This run uses the IHP SG13G2 PDK with a modified .lib file. The gates' delay, capacitance and power values were changed, so the results differ from those of the original IHP SG13G2. The other PDK files (.lef, .gds, wire RC) are unchanged.

`config.mk`:
```
export PLATFORM = ihp-sg13g2
export DESIGN_NAME = fetch_stage
export DESIGN_NICKNAME = d
export VERILOG_FILES = /design/src/rtl/fetch_stage_pkg.sv /design/src/rtl/fetch_buf2.sv /design/src/rtl/fetch_stage.sv
export SDC_FILE = /design/constraint.sdc
export NUM_CORES = 1
export LEC_CHECK = 0
export BUFFER_PORTS_ARGS = -buffer_cell sg13g2_buf_2
export CORE_ASPECT_RATIO = 0.7
export CORE_MARGIN = 22
export CORE_UTILIZATION = 35
export DETAILED_ROUTE_END_ITERATION = 16
export GPL_ROUTABILITY_DRIVEN = 0
export LIB_FILES = /design/modified/sg13g2_stdcell_typ_1p20V_25C.lib
export PLACE_DENSITY = 0.55
export SLEW_MARGIN = 20
export SYNTH_ARGS = -nofsm -noshare
export SYNTH_HDL_FRONTEND = slang
export SYNTH_SLANG_ARGS = --single-unit
export TNS_END_PERCENT = 5
```
`constraint.sdc`:
```
create_clock -name clk -period 3.3 [get_ports clk]
set_clock_uncertainty 0.05 [all_clocks]
set_input_delay 0.495 -clock clk [delete_from_list [all_inputs] [get_ports clk]]
set_output_delay 0.495 -clock clk [all_outputs]
set_load 0.005 [all_outputs]
```
`src/rtl/fetch_stage_pkg.sv`:
```
//==============================================================================
// fetch_stage_pkg : shared types/constants for the instruction fetch stage | rev 1.0
//==============================================================================
`default_nettype none

package fetch_stage_pkg;

  localparam logic [31:0] RESET_PC_DEF  = 32'h0000_0000;
  localparam int          WORD_BYTES    = 4;
  localparam int          FETCH_ENTRY_W = 64;

  typedef logic [1:0] fetch_state_t;
  localparam fetch_state_t ST_IDLE   = 2'd0;
  localparam fetch_state_t ST_FETCH  = 2'd1;
  localparam fetch_state_t ST_HALTED = 2'd2;

  typedef struct packed {
    logic [31:0] pc;
    logic [31:0] instr;
  } fetch_entry_t;

endpackage

`default_nettype wire

```
`src/rtl/fetch_buf2.sv`:
```
//==============================================================================
// fetch_buf2 : 2-entry synchronous FIFO with flush, push, pop and count | rev 1.0
//==============================================================================
`default_nettype none

module fetch_buf2 #(
  parameter int WIDTH = 64
) (
  input  logic             clk,
  input  logic             rst,
  input  logic             i_flush,
  input  logic             i_push,
  input  logic             i_pop,
  input  logic [WIDTH-1:0] i_wdata,
  output logic [WIDTH-1:0] o_rdata,
  output logic [1:0]       o_count
);

  logic [WIDTH-1:0] r_mem [2];
  logic             r_wptr;
  logic             r_rptr;
  logic [1:0]       r_count;
  logic             w_pop;
  logic             w_push;

  assign w_pop  = i_pop & (r_count != 2'd0);
  assign w_push = i_push & ((r_count != 2'd2) | w_pop);

  always_ff @(posedge clk or posedge rst) begin
    if (rst) begin
      for (int i = 0; i < 2; i++) begin
        r_mem[i] <= '0;
      end
      r_wptr  <= 1'b0;
      r_rptr  <= 1'b0;
      r_count <= 2'd0;
    end else if (i_flush) begin
      // Storage is left as-is; only the occupancy is discarded.
      r_wptr  <= 1'b0;
      r_rptr  <= 1'b0;
      r_count <= 2'd0;
    end else begin
      if (w_push) begin
        r_mem[r_wptr] <= i_wdata;
        r_wptr        <= ~r_wptr;
      end
      if (w_pop) begin
        r_rptr <= ~r_rptr;
      end
      case ({w_push, w_pop})
        2'b10:   r_count <= r_count + 2'd1;
        2'b01:   r_count <= r_count - 2'd1;
        default: r_count <= r_count;
      endcase
    end
  end

  assign o_rdata = r_mem[r_rptr];
  assign o_count = r_count;

endmodule

`default_nettype wire

```
`src/rtl/fetch_stage.sv`:
```
//==============================================================================
// fetch_stage : PC/FSM, byte-bank word assembly and 2-deep queue to decode | rev 1.0
//==============================================================================
`default_nettype none

module fetch_stage
  import fetch_stage_pkg::*;
#(
  parameter logic [31:0] RESET_PC = RESET_PC_DEF,
  parameter int          IMEM_AW  = 8
) (
  input  logic               clk,
  input  logic               rst,
  output logic [IMEM_AW-1:0] imem_addr,
  input  logic [7:0]         imem_b0_data,
  input  logic [7:0]         imem_b1_data,
  input  logic [7:0]         imem_b2_data,
  input  logic [7:0]         imem_b3_data,
  input  logic               redirect_valid,
  input  logic [31:0]        redirect_pc,
  input  logic               halt,
  output logic               out_valid,
  input  logic               out_ready,
  output logic [31:0]        out_instr,
  output logic [31:0]        out_pc,
  output logic               misalign_err
);

  fetch_state_t r_state;
  logic [31:0]  r_pc;
  logic         r_misalign;

  logic         w_redirect;
  logic         w_pop;
  logic         w_push;
  logic [1:0]   w_count;
  fetch_entry_t w_wentry;
  fetch_entry_t w_head;

  assign imem_addr  = r_pc[IMEM_AW+1:2];
  assign w_wentry   = '{pc: r_pc, instr: {imem_b3_data, imem_b2_data, imem_b1_data, imem_b0_data}};

  // Redirects are meaningless before the first fetch, so IDLE drops them.
  assign w_redirect = redirect_valid & (r_state != ST_IDLE);
  assign out_valid  = (w_count != 2'd0);
  assign w_pop      = out_valid & out_ready;
  assign w_push     = (r_state == ST_FETCH) & ~halt & ~w_redirect &
                      ((w_count != 2'd2) | w_pop);

  always_ff @(posedge clk or posedge rst) begin
    if (rst) begin
      r_state <= ST_IDLE;
    end else begin
      case (r_state)
        ST_IDLE:   r_state <= ST_FETCH;
        ST_FETCH:  r_state <= halt ? ST_HALTED : ST_FETCH;
        ST_HALTED: r_state <= halt ? ST_HALTED : ST_FETCH;
        default:   r_state <= ST_IDLE;
      endcase
    end
  end

  always_ff @(posedge clk or posedge rst) begin
    if (rst) begin
      r_pc       <= RESET_PC;
      r_misalign <= 1'b0;
    end else if (w_redirect) begin
      r_pc <= {redirect_pc[31:2], 2'b00};
      if (redirect_pc[1:0] != 2'b00) begin
        r_misalign <= 1'b1;
      end
    end else if (w_push) begin
      r_pc <= r_pc + 32'(WORD_BYTES);
    end
  end

  fetch_buf2 #(
    .WIDTH (FETCH_ENTRY_W)
  ) u_buf (
    .clk     (clk),
    .rst     (rst),
    .i_flush (w_redirect),
    .i_push  (w_push),
    .i_pop   (w_pop),
    .i_wdata (w_wentry),
    .o_rdata (w_head),
    .o_count (w_count)
  );

  assign out_pc       = w_head.pc;
  assign out_instr    = w_head.instr;
  assign misalign_err = r_misalign;

endmodule

`default_nettype wire

```
`ihp-sg13g2_excerpts/config.mk`:
```
# From ihp-sg13g2/config.mk (excerpt)
# A value set with ?= is a default, which the design's own settings replace.
export DONT_USE_CELLS += \
sg13g2_lgcp_1 \
sg13g2_sighold \
sg13g2_slgcp_1 \
sg13g2_dfrbp_2
export CORE_MARGIN ?= 17.5
export PLACE_DENSITY ?= 0.65
export MIN_ROUTING_LAYER    ?= Metal2
export MAX_ROUTING_LAYER    ?= Metal5
```
`ihp-sg13g2_excerpts/tech.lef`:
```
# From ihp-sg13g2/lef/sg13g2_tech.lef (excerpt)
LAYER Metal2
  TYPE ROUTING ;
  DIRECTION VERTICAL ;
  PITCH 0.48 ;
  WIDTH 0.20 ;
END Metal2
LAYER Metal3
  TYPE ROUTING ;
  DIRECTION HORIZONTAL ;
  PITCH 0.42 ;
  WIDTH 0.20 ;
END Metal3
LAYER Metal4
  TYPE ROUTING ;
  DIRECTION VERTICAL ;
  PITCH 0.48 ;
  WIDTH 0.20 ;
END Metal4
LAYER Metal5
  TYPE ROUTING ;
  DIRECTION HORIZONTAL ;
  PITCH 0.42 ;
  WIDTH 0.20 ;
END Metal5
# From ihp-sg13g2/lef/sg13g2_stdcell.lef (excerpt)
SITE CoreSite
  CLASS CORE ;
  SIZE 0.48 BY 3.78 ;
END CoreSite
```
`ihp-sg13g2_excerpts/setRC.tcl`:
```
# From ihp-sg13g2/setRC.tcl (excerpt)
# Resistance in kohm and capacitance in pF, per um of wire. Final timing uses extracted values instead.
set_layer_rc -layer Metal2 -resistance 2.53519E-03 -capacitance 1.69121E-04
set_layer_rc -layer Metal3 -resistance 1.54329E-03 -capacitance 1.82832E-04
set_layer_rc -layer Metal4 -resistance 6.31424E-04 -capacitance 1.66454E-04
set_layer_rc -layer Metal5 -resistance 6.84051E-04 -capacitance 8.57431E-05
set_wire_rc -signal -resistance 2.07259E-03 -capacitance 1.73072E-04
set_wire_rc -clock -resistance 2.48603E-03 -capacitance 1.44812E-04
```
`ihp-sg13g2_excerpts/modified/cells.lib`:
```
/* Modified .lib (not the original IHP SG13G2 values) */
/* An excerpt, not the whole library; the values are the modified ones that the flow read. Cells:
   for some kinds of gate, the type with the most total area after synthesis (run 1). Some cells of
   the worst setup path after synthesis (run 1) are included. Delay tables are given for some arcs
   of that path, cut to the rows and columns near its slews and loads. Where several tables fit an
   arc's edges, the slowest sets its delay; tables that set no delay on this path are left out. The
   other tables are samples, cut to their first index points. Other cells, attributes and tables are
   omitted. */
/* /design/modified/sg13g2_stdcell_typ_1p20V_25C.lib (modified) */
library (sg13g2_stdcell_typ_1p20V_25C) {
  delay_model : table_lookup;
  capacitive_load_unit (1,pf);
  leakage_power_unit : "1pW";
  time_unit : "1ns";
  voltage_unit : "1V";
  nom_voltage : 1.2;
  power_lut_template (POWER_7x7ds1) {
    variable_1 : input_transition_time;
    variable_2 : total_output_net_capacitance;
  }
  lu_table_template (TIMING_DELAY_7x7ds1) {
    variable_1 : input_net_transition;
    variable_2 : total_output_net_capacitance;
  }
  power_lut_template (passive_POWER_7x1ds1) {
    variable_1 : input_transition_time;
  }
  cell (sg13g2_a22oi_1) {
    area : 10.8486;
    cell_leakage_power : 73.5985;
    pin (Y) {
      direction : "output";
      function : "!((A1*A2)+(B1*B2))";
      timing () {
        related_pin : "A1";
        timing_sense : negative_unate;
        timing_type : combinational;
        cell_rise (TIMING_DELAY_7x7ds1) {
          index_1 ("0.0186, 0.0966, 0.174");
          index_2 ("0.001, 0.0234, 0.039");
          values ( \
            "0.0362305, 0.124318, 0.184746", \
            "0.0549588, 0.146634, 0.207311", \
            "0.0660958, 0.165208, 0.226429" \
          );
        }
      }
    }
    pin (A1) {
      direction : "input";
      capacitance : 0.00235874;
    }
    pin (A2) {
      direction : "input";
      capacitance : 0.00235272;
    }
    pin (B1) {
      direction : "input";
      capacitance : 0.00230878;
    }
    pin (B2) {
      direction : "input";
      capacitance : 0.0022917;
    }
  }
  cell (sg13g2_and2_1) {
    area : 9.072;
    cell_leakage_power : 78.4377;
    pin (X) {
      direction : "output";
      function : "(A*B)";
    }
    pin (A) {
      direction : "input";
      capacitance : 0.00269511;
    }
    pin (B) {
      direction : "input";
      capacitance : 0.00268829;
    }
  }
  cell (sg13g2_and2_2) {
    area : 10.8864;
    pin (X) {
      direction : "output";
      function : "(A*B)";
      timing () {
        related_pin : "B";
        timing_sense : positive_unate;
        timing_type : combinational;
        cell_rise (TIMING_DELAY_7x7ds1) {
          index_1 ("0.0186, 0.0966, 0.174");
          index_2 ("0.001, 0.0468");
          values ( \
            "0.0639225, 0.121521", \
            "0.0887896, 0.146911", \
            "0.10701, 0.16643" \
          );
        }
      }
    }
    pin (A) {
      direction : "input";
      capacitance : 0.00269096;
    }
    pin (B) {
      direction : "input";
      capacitance : 0.00270641;
    }
  }
  cell (sg13g2_buf_16) {
    area : 45.36;
    cell_leakage_power : 568.01;
    pin (X) {
      direction : "output";
      function : "A";
      timing () {
        related_pin : "A";
        timing_sense : positive_unate;
        timing_type : combinational;
        cell_rise (TIMING_DELAY_7x7ds1) {
          index_1 ("0.0186, 0.0966, 0.174");
          index_2 ("0.001, 0.3744, 0.624");
          values ( \
            "0.0447757, 0.103954, 0.139202", \
            "0.074888, 0.135021, 0.170195", \
            "0.0944208, 0.156166, 0.191185" \
          );
        }
      }
      internal_power () {
        related_pin : "A";
        rise_power (POWER_7x7ds1) {
          index_1 ("0.0186, 0.0966");
          index_2 ("0.001, 0.3744");
          values ( \
            "0.0703176, 0.0782518", \
            "0.0692119, 0.0747189" \
          );
        }
      }
    }
    pin (A) {
      direction : "input";
      capacitance : 0.0167089;
    }
  }
  cell (sg13g2_buf_4) {
    area : 14.5152;
    pin (X) {
      direction : "output";
      function : "A";
      timing () {
        related_pin : "A";
        timing_sense : positive_unate;
        timing_type : combinational;
        cell_fall (TIMING_DELAY_7x7ds1) {
          index_1 ("0.0186, 0.0966");
          index_2 ("0.001, 0.0936, 0.156");
          values ( \
            "0.0499557, 0.101317, 0.129647", \
            "0.0798761, 0.132044, 0.1605" \
          );
        }
      }
    }
    pin (A) {
      direction : "input";
      capacitance : 0.00362811;
    }
  }
  cell (sg13g2_dfrbpq_1) {
    area : 48.9888;
    cell_leakage_power : 204.206;
    pin (Q) {
      direction : "output";
      function : "IQ";
      timing () {
        related_pin : "CLK";
        timing_sense : non_unate;
        timing_type : rising_edge;
        cell_rise (TIMING_DELAY_7x7ds1) {
          index_1 ("0.0186, 0.0966, 0.174");
          index_2 ("0.001, 0.0234");
          values ( \
            "0.154749, 0.21934", \
            "0.191944, 0.257105", \
            "0.217356, 0.282398" \
          );
        }
      }
    }
    pin (CLK) {
      direction : "input";
      capacitance : 0.00288047;
      internal_power () {
        rise_power (passive_POWER_7x1ds1) {
          index_1 ("0.0186, 0.0966, 0.174");
          values ( \
            "0.00618621, 0.00596988, 0.00598466" \
          );
        }
      }
    }
    pin (D) {
      direction : "input";
      capacitance : 0.0014764;
    }
    pin (RESET_B) {
      direction : "input";
      capacitance : 0.00529013;
    }
    ff (IQ,IQN) {
      clear : "RESET_B'";
      clocked_on : "CLK";
      next_state : "D";
    }
  }
  cell (sg13g2_inv_1) {
    area : 5.4432;
    cell_leakage_power : 32.1316;
    pin (Y) {
      direction : "output";
      function : "!(A)";
      timing () {
        related_pin : "A";
        timing_sense : negative_unate;
        timing_type : combinational;
        cell_rise (TIMING_DELAY_7x7ds1) {
          index_1 ("0.0186, 0.0966");
          index_2 ("0.001, 0.0234");
          values ( \
            "0.0166574, 0.0687665", \
            "0.0322651, 0.103177" \
          );
        }
      }
    }
    pin (A) {
      direction : "input";
      capacitance : 0.00301082;
    }
  }
  cell (sg13g2_mux2_1) {
    area : 18.144;
    cell_leakage_power : 152.73;
    pin (X) {
      direction : "output";
      function : "(!S*A0)+(S*A1)";
      timing () {
        related_pin : "S";
        timing_sense : negative_unate;
        timing_type : combinational;
        when : "(A0 * !A1)";
        cell_fall (TIMING_DELAY_7x7ds1) {
          index_1 ("0.0186, 0.0966");
          index_2 ("0.001, 0.0234");
          values ( \
            "0.0873224, 0.128951", \
            "0.108355, 0.149938" \
          );
        }
      }
      internal_power () {
        related_pin : "S";
        rise_power (POWER_7x7ds1) {
          index_1 ("0.0186, 0.0966, 0.174");
          index_2 ("0.001, 0.0234");
          values ( \
            "0.00680758, 0.00709303", \
            "0.00673907, 0.00701005", \
            "0.00671567, 0.00693355" \
          );
        }
      }
    }
    pin (A0) {
      direction : "input";
      capacitance : 0.00261372;
    }
    pin (A1) {
      direction : "input";
      capacitance : 0.00271153;
    }
    pin (S) {
      direction : "input";
      capacitance : 0.00474729;
    }
  }
  cell (sg13g2_nand3_1) {
    area : 9.072;
    cell_leakage_power : 34.0021;
    pin (Y) {
      direction : "output";
      function : "!(A*B*C)";
      timing () {
        related_pin : "A";
        timing_sense : negative_unate;
        timing_type : combinational;
        cell_rise (TIMING_DELAY_7x7ds1) {
          index_1 ("0.0186, 0.0966");
          index_2 ("0.001, 0.0234, 0.039");
          values ( \
            "0.0166521, 0.0581017, 0.0862069", \
            "0.0320412, 0.0860392, 0.115048" \
          );
        }
      }
    }
    pin (A) {
      direction : "input";
      capacitance : 0.00236141;
    }
    pin (B) {
      direction : "input";
      capacitance : 0.00246778;
    }
    pin (C) {
      direction : "input";
      capacitance : 0.00244292;
    }
  }
  cell (sg13g2_nor2_1) {
    area : 7.2576;
    cell_leakage_power : 57.2172;
    pin (Y) {
      direction : "output";
      function : "!(A+B)";
    }
    pin (A) {
      direction : "input";
      capacitance : 0.0031319;
    }
    pin (B) {
      direction : "input";
      capacitance : 0.00300663;
    }
  }
  cell (sg13g2_nor2_2) {
    area : 10.8864;
    pin (Y) {
      direction : "output";
      function : "!(A+B)";
      timing () {
        related_pin : "A";
        timing_sense : negative_unate;
        timing_type : combinational;
        cell_rise (TIMING_DELAY_7x7ds1) {
          index_1 ("0.0186, 0.0966, 0.174");
          index_2 ("0.001, 0.0234");
          values ( \
            "0.0287581, 0.0775282", \
            "0.0457915, 0.0999355", \
            "0.054451, 0.117333" \
          );
        }
      }
    }
    pin (A) {
      direction : "input";
      capacitance : 0.00597742;
    }
    pin (B) {
      direction : "input";
      capacitance : 0.00577245;
    }
  }
  cell (sg13g2_o21ai_1) {
    area : 9.072;
    cell_leakage_power : 78.5168;
    pin (Y) {
      direction : "output";
      function : "!((A1+A2)*B1)";
      timing () {
        related_pin : "A1";
        timing_sense : negative_unate;
        timing_type : combinational;
        cell_rise (TIMING_DELAY_7x7ds1) {
          index_1 ("0.0186, 0.0966, 0.174");
          index_2 ("0.001, 0.0234, 0.039");
          values ( \
            "0.0554784, 0.18561, 0.274717", \
            "0.0791391, 0.212507, 0.301848", \
            "0.0945237, 0.235525, 0.325193" \
          );
        }
      }
    }
    pin (A1) {
      direction : "input";
      capacitance : 0.00293325;
    }
    pin (A2) {
      direction : "input";
      capacitance : 0.00290632;
    }
    pin (B1) {
      direction : "input";
      capacitance : 0.00279238;
    }
  }
  cell (sg13g2_or3_1) {
    area : 12.7008;
    cell_leakage_power : 68.2769;
    pin (X) {
      direction : "output";
      function : "(A+B+C)";
      timing () {
        related_pin : "A";
        timing_sense : positive_unate;
        timing_type : combinational;
        cell_fall (TIMING_DELAY_7x7ds1) {
          index_1 ("0.0186, 0.0966");
          index_2 ("0.001, 0.0234");
          values ( \
            "0.109031, 0.170485", \
            "0.131178, 0.192759" \
          );
        }
      }
    }
    pin (A) {
      direction : "input";
      capacitance : 0.00194567;
    }
    pin (B) {
      direction : "input";
      capacitance : 0.00189572;
    }
    pin (C) {
      direction : "input";
      capacitance : 0.00180231;
    }
  }
  cell (sg13g2_tielo) {
    area : 7.2576;
    cell_leakage_power : 30.6594;
    pin (L_LO) {
      direction : "output";
      function : "0";
    }
  }
  cell (sg13g2_xnor2_1) {
    area : 14.5152;
    cell_leakage_power : 103.227;
    pin (Y) {
      direction : "output";
      function : "!(A^B)";
      timing () {
        related_pin : "A";
        timing_sense : non_unate;
        timing_type : combinational;
        cell_rise (TIMING_DELAY_7x7ds1) {
          index_1 ("0.0186, 0.0966");
          index_2 ("0.001, 0.0234");
          values ( \
            "0.0397092, 0.136083", \
            "0.0598146, 0.159566" \
          );
        }
      }
    }
    pin (A) {
      direction : "input";
      capacitance : 0.0053407;
    }
    pin (B) {
      direction : "input";
      capacitance : 0.00483389;
    }
  }
}
```
The following results are with the modified .lib, not the original.
# Use of the excerpt's cells after synthesis (run 1)
[synth_cell_usage]
columns = ["lib_cell", "n", "total_area_um2"]
rows = [
  ["dfrbpq_1", 161, 7887.2],
  ["mux2_1", 186, 3374.8],
  ["buf_16", 13, 589.7],
  ["nand3_1", 29, 263.1],
  ["a22oi_1", 21, 227.8],
  ["o21ai_1", 20, 181.4],
  ["or3_1", 9, 114.3],
  ["and2_1", 12, 108.9],
  ["nor2_1", 13, 94.3],
  ["inv_1", 17, 92.5],
  ["xnor2_1", 5, 72.6],
  ["buf_4", 2, 29.0],
  ["nor2_2", 2, 21.8],
  ["and2_2", 1, 10.9],
  ["tielo", 1, 7.3],
  ["types not in the excerpt (23)", 144, 1437.0],
  ["all cells", 636, 14512.6],
]

# Slew, load and delay along the worst setup path after synthesis (run 1)
# OpenSTA, ideal clock, no wires.
[synth_path_start]
path_kind = "input port to flip-flop"
input_arrival_ns = 0.4950
[synth_arcs]
columns = ["lib_cell", "pins", "edge_in_out", "input_transition_ns", "fanout", "load_cap_pF", "arc_delay_ns", "out_arrival_ns"]
rows = [
  ["or3_1", "A -> X", "fall -> fall", 0.0000, 1, 0.0035, 0.1105, 0.6055],
  ["buf_4", "A -> X", "fall -> fall", 0.0294, 10, 0.0331, 0.0719, 0.6774],
  ["nor2_2", "A -> Y", "fall -> rise", 0.0320, 1, 0.0085, 0.0484, 0.7258],
  ["buf_8", "A -> X", "rise -> rise", 0.0415, 9, 0.0250, 0.0611, 0.7870],
  ["and2_2", "B -> X", "rise -> rise", 0.0216, 1, 0.0170, 0.0850, 0.8720],
  ["buf_16", "A -> X", "rise -> rise", 0.0396, 8, 0.1115, 0.0705, 0.9424],
  ["buf_16", "A -> X", "rise -> rise", 0.0337, 10, 0.0479, 0.0581, 1.0005],
  ["mux2_1", "S -> X", "rise -> fall", 0.0212, 1, 0.0015, 0.0889, 1.0894],
]
[synth_capture]
t_arrival_ns = 1.0894
required_ns = 3.1334
setup_slack_ns = 2.0439

The following results are with the modified .lib, not the original.
==> results of run 1 <==
==> per-layer routing <==
metal	track usage, %	share of wire (%)	up-vias
Metal4	0.0143	1.0	2
Metal2	15.0	51	2496
Metal1	-	-	2805
Metal3	11.4	47	74
Metal5	0	0.023	-
==> final timing paths <==
kind                                          to          from
worst min-delay path                misalign_err  misalign_err
worst min register to register      misalign_err  misalign_err
max in group asynchronous       u_buf.r_mem[108]           rst
worst max-delay path                out_instr[0]  u_buf.r_rptr
min in group asynchronous           misalign_err           rst
worst max register to register    u_buf.r_mem[9]    r_state[0]
==> sequential cells by signal, summed over array words and instances (netlist names) <==
name / flops
u_buf.r_wptr: 1
u_buf.r_rptr: 1
misalign_err: 1
u_buf.r_mem: 124
u_buf.o_count: 2
r_state: 2
r_pc: 30
==> kinds of logic (layout without fill, tap and decap cells) <==
group,Yosys count,after routing
muxes,186,186
DFF,161,161
and+or+nand+nor,144,144
buffers and inverters,81,283
AOI/OAI and AO/OA,54,54
xor gates and xnor gates,9,9
other,1,2
==> cells in the mapped netlist (all sizes together) <==
master    n
or2       2
or3       9
nand2    17
nor3     12
a21o      1
or4       1
nand2b    7
and4      6
xnor2     5
a21oi    12
inv      17
buf      64
nand4    16
and3      4
tielo     1
dfrbpq  161
mux2    186
and2     13
a22oi    21
nor4      6
xor2      4
nor2     15
o21ai    20
nand3b    6
nor2b     1
nand3    29
==> power by group through the flow <==
| stage | clock network [W] | registers (W) | logic (W) |
|---|---|---|---|
| after floorplan | 0 | 0.00236 | 0.00117 |
| after global placement | 0 | 0.00254 | 0.00163 |
| after detailed placement | 0 | 0.00257 | 0.00165 |
| after CTS | 0.00204 | 0.00257 | 0.00167 |
| after global routing | 0.00213 | 0.00265 | 0.00182 |
| final | 0.00203 | 0.00256 | 0.00162 |
==> layout make-up <==
| type | count | share of cell area [%] |
|---|---|---|
| clock buffer | 49 | 8.95 |
| inverter | 17 | 0.550 |
| multi-input combinational | 393 | 32.6 |
| sequential | 161 | 46.9 |
| timing repair buffer | 216 | 10.8 |
| tie | 2 | 0.0863 |
| clock inverter | 1 | 0.0324 |
==> metrics by stage <==
stage,hold slack (ns),total power [W]
after floorplan,0.190,0.00353
after global placement,0.191,0.00417
after detailed placement,0.197,0.00422
after CTS,0.201,0.00628
after global routing,0.206,0.00660
final,0.206,0.00620
==> reports/metrics.cfg, run 1 <==
[clocking]
cts_setup_buffers = 0
cts_buffers = 49
cts_max_path_buffers = 3
clk_pin_slew_ns = 0.02
clock_sinks = 161
cts_max_level = 5
cts-root-buf = buf_8
insertion_delay_ns = 0.28
hold_buffers = 0
cts_resized = 0
cts_tree = built

[floorplanning]
die_area_sq_um = 61600
tapCellCount = 0
core-area_sq_um = 40400
die_height_um = 214
start_util_pct = 35.9
rows = 44
die_w_um = 287
io_pins = 143

[worst_setup_path]
crit_required_ns = 2.75
crit_path_max_fanout = 8
critPathMaxStageDelay_ns = 0.28
startpoint_type = flip-flop
path_class = reg2out
cp-end-kind = output port
cp_cell_sequence = buf_1, buf_1, buf_1, mux2_1, buf_2
cpMaxStageDelayCell = dfrbpq_1
cp.depth = 5
reg2reg_slack_ns = 1.76
cp_data_arrival_time_ns = 1.36
crit_top_cell = buf_1
worstRegToRegCells = 8
path_delay_family = buffers and inverters
path_buf_inv = 4

[yosys]
synth_compound_area_share_pct = 3.70
synth_top_cell_by_area = dfrbpq_1
muxShareOfSynthArea_pct = 23.3
yosysWarnings = 1
synthCells = 636
synthTopCellsByArea = dfrbpq_1 (54%), mux2_1 (23%), buf_16 (4.1%)
synth_seq_area_share_pct = 54.3
synth_xor_xnor_area_share_pct = 0.900
synth_cell_type_count = 38
yosys.area.top_type_share_pct = 54.3
mappedNetlistArea_sq_um = 14500
ys_ff_latch = 161
synth_simple_gate_area_share_pct = 9.94
synth.avg_cell_area_sq_um = 22.8
synth_comb_area_leader = multiplexers

[finish]
diodes = 0
multi_input_area_sq_um = 5480
fillCellCount = 2419
area_growth_pct = 15.8
mostFrequentLayoutCell = mux2_1
final_cell_mix = mux2_1 (186), dfrbpq_1 (161), buf_2 (140)
fin_util_pct = 41.6
nNetsFinal = 909
drive_above_1_share_pct = 23.8
seq_area_sq_um = 7890
stdcell_area_sq_um = 16800
final-instance-count-excl-fill = 839

[power]
pwr-share-comb_pct = 26.1
power.switching_w = 0.00177
clock_power_share_pct = 32.7
intPower_w = 0.00442
peakVddDrop_uv = 4660
leakagePower_nw = 825
pwr-share-seq_pct = 41.3
netSwitchingFraction_pct = 28.6
p_per_area_nw_per_um2 = 369

[global_route]
grt_pass1_vias = 6049
antenna_found_initial = 0
grt_pass1_wl_um = 45600
grt_overflow = 0
grt_max_degree = 17
grt_usage_pct = 6.50

[detailed_routing]
detailroute.wirelength.metal3_um = 14300
metal2Wirelength_um = 15500
postRouteAntennaNets = 0
routed_wl_um = 30000
via_per_inst = 6.41
vias = 5377
dr.pass1.iters = 4
drt_iter0_drc = 241
wl_per_cell_um = 35.8
post-route-drc-count = 0
wl_metal4_um = 304

[worst_hold_path]
hold_path.class = reg2reg
worstHoldPathCells = 1

[timing]
maxSlewHeadroom_pct = 85.5
drv_slew = 0
post-route-period-util_pct = 57.7
fin_crit_ns = 1.90
fmax_ghz = 0.526
setup_tns_ns = 0
drv_fanout = 1
hold_viol = 0
rsz0062_at_grt = false
worst_pin_slew_ns = 0.363
finalSetupViolCount = 0
setup_slack_ns = 1.40

[place]
dpl.hpwl_um = 23400
place_ws_ns = 1.43
place_area_sq_um = 15300
port_buffers = 140
dp.cells = 789

[outcome]
outcome = finished, violations left
violations = max-fanout violations

[job]
drv_cap = 0

No activity file was read; power rests on OpenSTA's default activity.
==> inputs of run 2 (changes only) <==
clock period = 1.8 ns   (was 3.3 ns; I/O delays follow)
The following results are with the modified .lib, not the original.
==> reports/metrics.cfg, run 2 (same netlist as run 1, synthesis figures left out) <==
[global_route]
use_metal2_pct = 14.4  ; was 15.0%
grtUsagemetal4_pct = 0.0214  ; was 0.0143%
gr-max-usage-layer = Metal2  ; unchanged
grt_overflow = 0  ; unchanged
grt_pass1_vias = 6119  ; was 6049
grt_usage_pct = 6.47  ; was 6.50%
antenna_found_initial = 0  ; unchanged
grt_util_metal3_pct = 11.7  ; was 11.4%
grt_pass1_wl_um = 44900  ; was 45600 um
grt_max_degree = 17  ; unchanged

[clocking]
cts_buffers = 49  ; unchanged
clock_sinks = 161  ; unchanged
cts_resized = 0  ; unchanged
clk_pin_slew_ns = 0.02  ; about the same
cts_setup_buffers = 0  ; unchanged
cts_max_path_buffers = 3  ; unchanged
insertion_delay_ns = 0.28  ; about the same
hold_buffers = 0  ; unchanged
cts_max_level = 5  ; unchanged
cts-root-buf = buf_8  ; unchanged
cts_tree = built  ; unchanged

[timing]
finalSetupViolCount = 0  ; unchanged
drv_fanout = 1  ; unchanged
drv_slew = 0  ; unchanged
fmax_ghz = 0.673
setup_tns_ns = 0  ; unchanged
rsz0062_at_grt = false  ; unchanged
hold_viol = 0  ; unchanged
maxSlewHeadroom_pct = 87.6  ; was 85.5%
worst_pin_slew_ns = 0.311  ; was 0.363 ns
setup_slack_ns = 0.313  ; was 1.40 ns
fin_crit_ns = 1.49
post-route-period-util_pct = 82.6

[detailed_routing]
wl_per_cell_um = 35.5  ; was 35.8 um
post-route-drc-count = 0  ; unchanged
vias = 5422  ; was 5377
wl_metal4_um = 350  ; was 304 um
drt_iter0_drc = 276  ; was 241
routed_wl_um = 30200  ; was 30000 um
postRouteAntennaNets = 0  ; unchanged
metal2Wirelength_um = 14900  ; was 15500 um
via_per_inst = 6.38  ; was 6.41
dr.pass1.iters = 4  ; unchanged
detailroute.wirelength.metal3_um = 14900  ; was 14300 um

[worst_hold_path]
hold_end = r_pc[6]  ; was misalign_err
hold_path.class = in2reg  ; was reg2reg
worstHoldPathCells = 3  ; was 1
min_from = redirect_pc[6]  ; was misalign_err

[outcome]
outcome = finished, violations left  ; unchanged
violations = max-fanout violations  ; unchanged

[worst_setup_path]
cp_data_arrival_time_ns = 1.17  ; was 1.36 ns
crit_path_max_fanout = 8  ; unchanged
cp-end-kind = output port  ; unchanged
reg2reg_to = u_buf.r_mem[52]  ; was u_buf.r_mem[9]
crit_top_cell = buf_2  ; was buf_1
path_delay_family = buffers and inverters  ; unchanged
worstReg2RegStart = r_state[1]  ; was r_state[0]
path_class = reg2out  ; unchanged
worstRegToRegCells = 7  ; was 8
critPathMaxStageDelay_ns = 0.33  ; was 0.28 ns
cp_cell_sequence = buf_2, buf_1, mux2_1, buf_2  ; was buf_1, buf_1, buf_1, mux2_1, buf_2
reg2reg_slack_ns = 0.49  ; was 1.76 ns
crit_start = u_buf.r_rptr  ; unchanged
startpoint_type = flip-flop  ; unchanged
crit_required_ns = 1.48  ; was 2.75 ns
path_buf_inv = 3  ; was 4
cpMaxStageDelayCell = dfrbpq_1  ; unchanged

[power]
clock_power_share_pct = 32.7  ; about the same
intPower_w = 0.00813  ; was 0.00442 W
pwr-share-seq_pct = 41.0  ; was 41.3%
leakagePower_nw = 828  ; was 825 nW
finalPower_w = 0.0114  ; was 0.00620 W
power.switching_w = 0.00327  ; was 0.00177 W
peakVddDrop_uv = 12200  ; was 4660 uV
netSwitchingFraction_pct = 28.7  ; was 28.6%
p_per_area_nw_per_um2 = 674  ; was 369 nW/um^2
pwr-share-comb_pct = 26.3  ; was 26.1%

[finish]
nNetsFinal = 920  ; was 909
fin_util_pct = 41.9  ; was 41.6%
regMostFlops = u_buf.r_mem  ; unchanged
largest_reg_flops = 124  ; unchanged
mostFrequentLayoutCell = mux2_1  ; unchanged
final_cell_mix = mux2_1 (186), dfrbpq_1 (161), buf_2 (148)  ; was mux2_1 (186), dfrbpq_1 (161), buf_2 (140)
reg_top3 = u_buf.r_mem: 124 flops, r_pc: 30 flops  ; unchanged
diodes = 0  ; unchanged
area_growth_pct = 16.6  ; was 15.8%
drive_above_1_share_pct = 24.9  ; was 23.8%

[floorplanning]
io_pins = 143  ; unchanged
rows = 44  ; unchanged
die_area_sq_um = 61600  ; unchanged
die_w_um = 287  ; unchanged
tapCellCount = 0  ; unchanged
core-area_sq_um = 40400  ; unchanged
die_height_um = 214  ; unchanged
start_util_pct = 35.9  ; unchanged

[place]
port_buffers = 140  ; unchanged
place_ws_ns = 0.393  ; was 1.43 ns
dpl.hpwl_um = 23500  ; was 23400 um

[job]
drv_cap = 0  ; unchanged

run 2: worst max path at each step:
stage	cells past startpoint	to
6_report	4	out_pc[30]
5_1_grt	4	out_pc[30]
4_1_cts	4	out_pc[30]
3_5_place_dp	7	u_buf.r_mem[61]
3_3_place_gp	7	u_buf.r_mem[56]
2_1_floorplan	1	misalign_err
run 2: cell type report:
| class | instances | area [sq um] |
|---|---|---|
| clock inverters | 1 | 5.44 |
| clock buffers | 49 | 1500 |
| repair buffers | 227 | 1940 |
| multi-input cells | 393 | 5480 |
| flip-flops and latches | 161 | 7890 |
| tie cells | 2 | 14.5 |
| inverters | 17 | 94.3 |
| fillers | 2366 | 23500 |
run 2: metrics by stage:
stage	hold WS [ns]	std cells	cell area [sq um]
global placement	0.191	800	15400
CTS	0.0462	850	16900
detailed placement	0.199	800	15400
floorplan	0.190	637	14500
global route	0.0366	850	16900
finish	0.0695	850	16900
run 2: power by group through the flow:
stage | Combinational, W | Clock, W | Sequential [W]
after floorplan | 0.00214 | 0 | 0.00431
after global placement | 0.00303 | 0 | 0.00466
after detailed placement | 0.00308 | 0 | 0.00471
after CTS | 0.00310 | 0.00376 | 0.00469
after global routing | 0.00337 | 0.00393 | 0.00484
final | 0.00300 | 0.00372 | 0.00468
run 2: worst register-to-register path, stage by stage, from the launching register on:
cell,delay [ns]
dfrbpq_1,0.20
nand2b_2,0.09
or3_1,0.17
nor2_2,0.11
and2_2,0.16
buf_4,0.13
buf_1,0.18
mux2_1,0.13
run 2: layer usage:
metal | up-vias | share of wire, %
Metal2 | 2535 | 49
Metal1 | 2833 | -
Metal5 | - | 0
Metal4 | 0 | 1.2
Metal3 | 54 | 49
==> inputs of run 3 (changes only) <==
ABC_AREA = 1   (was not set)
clock period = 1.5 ns   (was 1.8 ns; I/O delays follow)
The following results are with the modified .lib, not the original.
==> reports/metrics.cfg, run 3 <==
[global_route]
use_metal2_pct = 13.9  ; was 14.4%
grt_max_degree = 17  ; unchanged
grt_usage_pct = 6.53  ; was 6.47%
grt_util_metal3_pct = 12.2  ; was 11.7%
antenna_found_initial = 0  ; unchanged
grtUsagemetal4_pct = 0.109  ; was 0.0214%
gr-max-usage-layer = Metal2  ; unchanged
grt_pass1_vias = 6615  ; was 6119
grt_pass1_wl_um = 44300  ; was 44900 um
grt_overflow = 0  ; unchanged

[power]
leakagePower_nw = 739  ; was 828 nW
intPower_w = 0.00932  ; was 0.00813 W
pwr-share-seq_pct = 38.7  ; was 41.0%
netSwitchingFraction_pct = 31.0  ; was 28.7%
power.switching_w = 0.00420  ; was 0.00327 W
peakVddDrop_uv = 7360  ; was 12200 uV
pwr-share-comb_pct = 28.1  ; was 26.3%
clock_power_share_pct = 33.2  ; was 32.7%
p_per_area_nw_per_um2 = 794  ; was 674 nW/um^2

[place]
dpl.hpwl_um = 22700  ; was 23500 um
place_area_sq_um = 15300  ; was 15400 sq um
port_buffers = 140  ; unchanged
dp.cells = 1030  ; was 800

[worst_hold_path]
hold_path.class = in2reg  ; unchanged

[yosys]
ys.flop_type = dfrbpq_1  ; unchanged
synth_compound_area_share_pct = 13.1  ; was 3.70%
synth_simple_gate_area_share_pct = 15.4  ; was 9.94%
synth_top_cell_by_area = dfrbpq_1  ; unchanged
synth_cell_type_count = 28  ; was 38
synthCells = 826  ; was 636
yosysWarnings = 1  ; unchanged
synth_common_cells = dfrbpq_1 (161), nor2_1 (140), a21oi_1 (131)  ; was mux2_1 (186), dfrbpq_1 (161), nand3_1 (29)
synth_xor_xnor_area_share_pct = 0.640  ; was 0.900%
synth.avg_cell_area_sq_um = 16.5  ; was 22.8 sq um
synthTopCellsByArea = dfrbpq_1 (58%), a21oi_1 (8.7%), nor2_1 (7.5%)  ; was dfrbpq_1 (54%), mux2_1 (23%), buf_16 (4.1%)
synth_comb_area_leader = simple AND/OR/NAND/NOR gates  ; was multiplexers
ys_ff_latch = 161  ; unchanged
yosys.area.top_type_share_pct = 57.9  ; was 54.3%
mappedNetlistArea_sq_um = 13600  ; was 14500 sq um
synth_most_common_cell = dfrbpq_1  ; was mux2_1
synth_seq_area_share_pct = 57.9  ; was 54.3%
muxShareOfSynthArea_pct = 5.61  ; was 23.3%

[timing]
drv_fanout = 1  ; unchanged
fin_crit_ns = 1.49
rsz0062_at_grt = true  ; was false
hold_viol = 0  ; unchanged
maxSlewHeadroom_pct = 88.9  ; was 87.6%
post-route-period-util_pct = 99.5
setup_tns_ns = 0  ; unchanged
drv_slew = 0  ; unchanged
fmax_ghz = 0.670
hold_slack_ns = 0.0277  ; was 0.0695 ns
worst_pin_slew_ns = 0.278  ; was 0.311 ns
finalSetupViolCount = 0  ; unchanged

[finish]
drive_above_1_share_pct = 18.9  ; was 24.9%
final_cell_mix = dfrbpq_1 (161), buf_2 (144), nor2_1 (140)  ; was mux2_1 (186), dfrbpq_1 (161), buf_2 (148)
final-instance-count-excl-fill = 1093  ; was 850
reg_top3 = u_buf.r_mem: 124 flops, r_pc: 30 flops  ; unchanged
stdcell_area_sq_um = 17000  ; was 16900 sq um
area_growth_pct = 25.1  ; was 16.6%
fillCellCount = 2320  ; was 2366
largest_reg_flops = 124  ; unchanged
nNetsFinal = 1163  ; was 920
regMostFlops = u_buf.r_mem  ; unchanged
mostFrequentLayoutCell = dfrbpq_1  ; was mux2_1
fin_util_pct = 44.5  ; was 41.9%
diodes = 0  ; unchanged

[worst_setup_path]
crit_top_cell = nand4_1  ; was buf_2
crit_path_max_fanout = 5  ; was 8
cp-end-kind = flip-flop  ; was output port
crit_required_ns = 1.62  ; was 1.48 ns
cpMaxStageDelayCell = dfrbpq_1  ; unchanged
cp_data_arrival_time_ns = 1.61  ; was 1.17 ns
critPathMaxStageDelay_ns = 0.17  ; was 0.33 ns
path_class = reg2reg  ; was reg2out
startpoint_type = flip-flop  ; unchanged
cp_cell_sequence = nand3_1, nor2b_2, nand4_1, buf_4, nor2b_2, nand4_1, buf_4, nor3_2, nand4_1, nor2_2, nand4_1, nor2_2, nand4_1, nor2_2, nand3_1, nand2_1, nand3_1, nand2_1  ; was buf_2, buf_1, mux2_1, buf_2

[detailed_routing]
postRouteAntennaNets = 0  ; unchanged
wl_per_cell_um = 26.8  ; was 35.5 um
post-route-drc-count = 0  ; unchanged
via_per_inst = 5.64  ; was 6.38
dr.pass1.iters = 4  ; unchanged
vias = 6169  ; was 5422
routed_wl_um = 29300  ; was 30200 um
drt_iter0_drc = 193  ; was 276

[clocking]
insertion_delay_ns = 0.28  ; about the same
cts_buffers = 49  ; unchanged
clock_sinks = 161  ; unchanged
cts_max_path_buffers = 3  ; unchanged
cts_max_level = 5  ; unchanged
clk_pin_slew_ns = 0.02  ; about the same
cts-root-buf = buf_8  ; unchanged
cts_tree = built  ; unchanged

[job]
drv_cap = 0  ; unchanged

[outcome]
outcome = finished, violations left  ; unchanged
violations = max-fanout violations  ; unchanged

[floorplanning]
die_area_sq_um = 58500  ; was 61600 sq um
tapCellCount = 0  ; unchanged
die_w_um = 280  ; was 287 um
start_util_pct = 35.6  ; was 35.9%
io_pins = 143  ; unchanged
rows = 43  ; was 44
die_height_um = 209  ; was 214 um
core-area_sq_um = 38200  ; was 40400 sq um

[run 3: cell types whose count changed after synthesis, sizes merged, moves of 18 or more]
cell   before  now
nor2       15  143
o21ai      20   38
a21oi      12  131
nand2      17   78
inv        17   97
mux2      186   42
[run 3: metal layers]
layer   vias to the layer above  routed length (um)
Metal4                        4                 304
Metal2                     2769               14100
Metal5                        -                  13
Metal3                       44               14800
Metal1                     3352                   -
[run 3: cell type report]
type                    instances  area [sq um]  area share [%]
inverters                      97           533            3.13
flip-flops and latches        161          7890            46.3
repair buffers                274          2350            13.8
clock buffers                  49          1500            8.84
multi-input cells             509          4730            27.8
clock inverters                 1          5.44          0.0320
tie cells                       2          14.5          0.0853
[run 3: final timing paths]
kind                                        from          endpoint  slack, ns  cells after the start
worst max-delay path                     r_pc[3]          r_pc[29]      0.008                     18
worst min-delay path             redirect_pc[12]          r_pc[12]       0.03                      3
worst max register to register           r_pc[3]          r_pc[29]      0.008                     18
worst min register to register  u_buf.r_mem[105]  u_buf.r_mem[105]       0.20                      2
max in group asynchronous                    rst  u_buf.r_mem[107]       0.87                      4
min in group asynchronous                    rst   u_buf.r_mem[65]       0.23                      3
[run 3: critical path: cells and delay by family (launching register included)]
kind                   cells  cell delay (ns)
DFF                        1             0.17
buffers and inverters      2             0.15
and+or+nand+nor           16             1.00
[run 3: power by group through the flow]
stage / registers, W / logic (W) / clock network (W)
global route: 0.00538 / 0.00438 / 0.00474
floorplan: 0.00509 / 0.00197 / 0
global placement: 0.00524 / 0.00384 / 0
CTS: 0.00525 / 0.00390 / 0.00453
finish: 0.00524 / 0.00380 / 0.00449
detailed placement: 0.00527 / 0.00385 / 0
[run 3: kinds of logic after synthesis]
group,after synthesis
AOI/OAI and AO/OA,192
and+or+nand+nor,269
xor gates and xnor gates,6
buffers and inverters,155
other,1
DFF,161
muxes,42
[run 3: timing repair]
action / 4_1_cts / 5_1_grt
setup endpoints to repair: 5 / 14
setup buffers: 4 / 3
resized for setup: 0 / 2
pin swaps: 3 / 5
endpoints found under the hold margin: 1 / 5
hold buffers: 1 / 5
[run 3: stage by stage]
step | total power [W] | worst slack [ns]
2_1_floorplan | 0.00707 | 0.0762
6_report | 0.0135 | 0.00771
3_5_place_dp | 0.00913 | -0.0152
4_1_cts | 0.0137 | 0.00804
3_3_place_gp | 0.00908 | 0.0293
5_1_grt | 0.0145 | -0.130
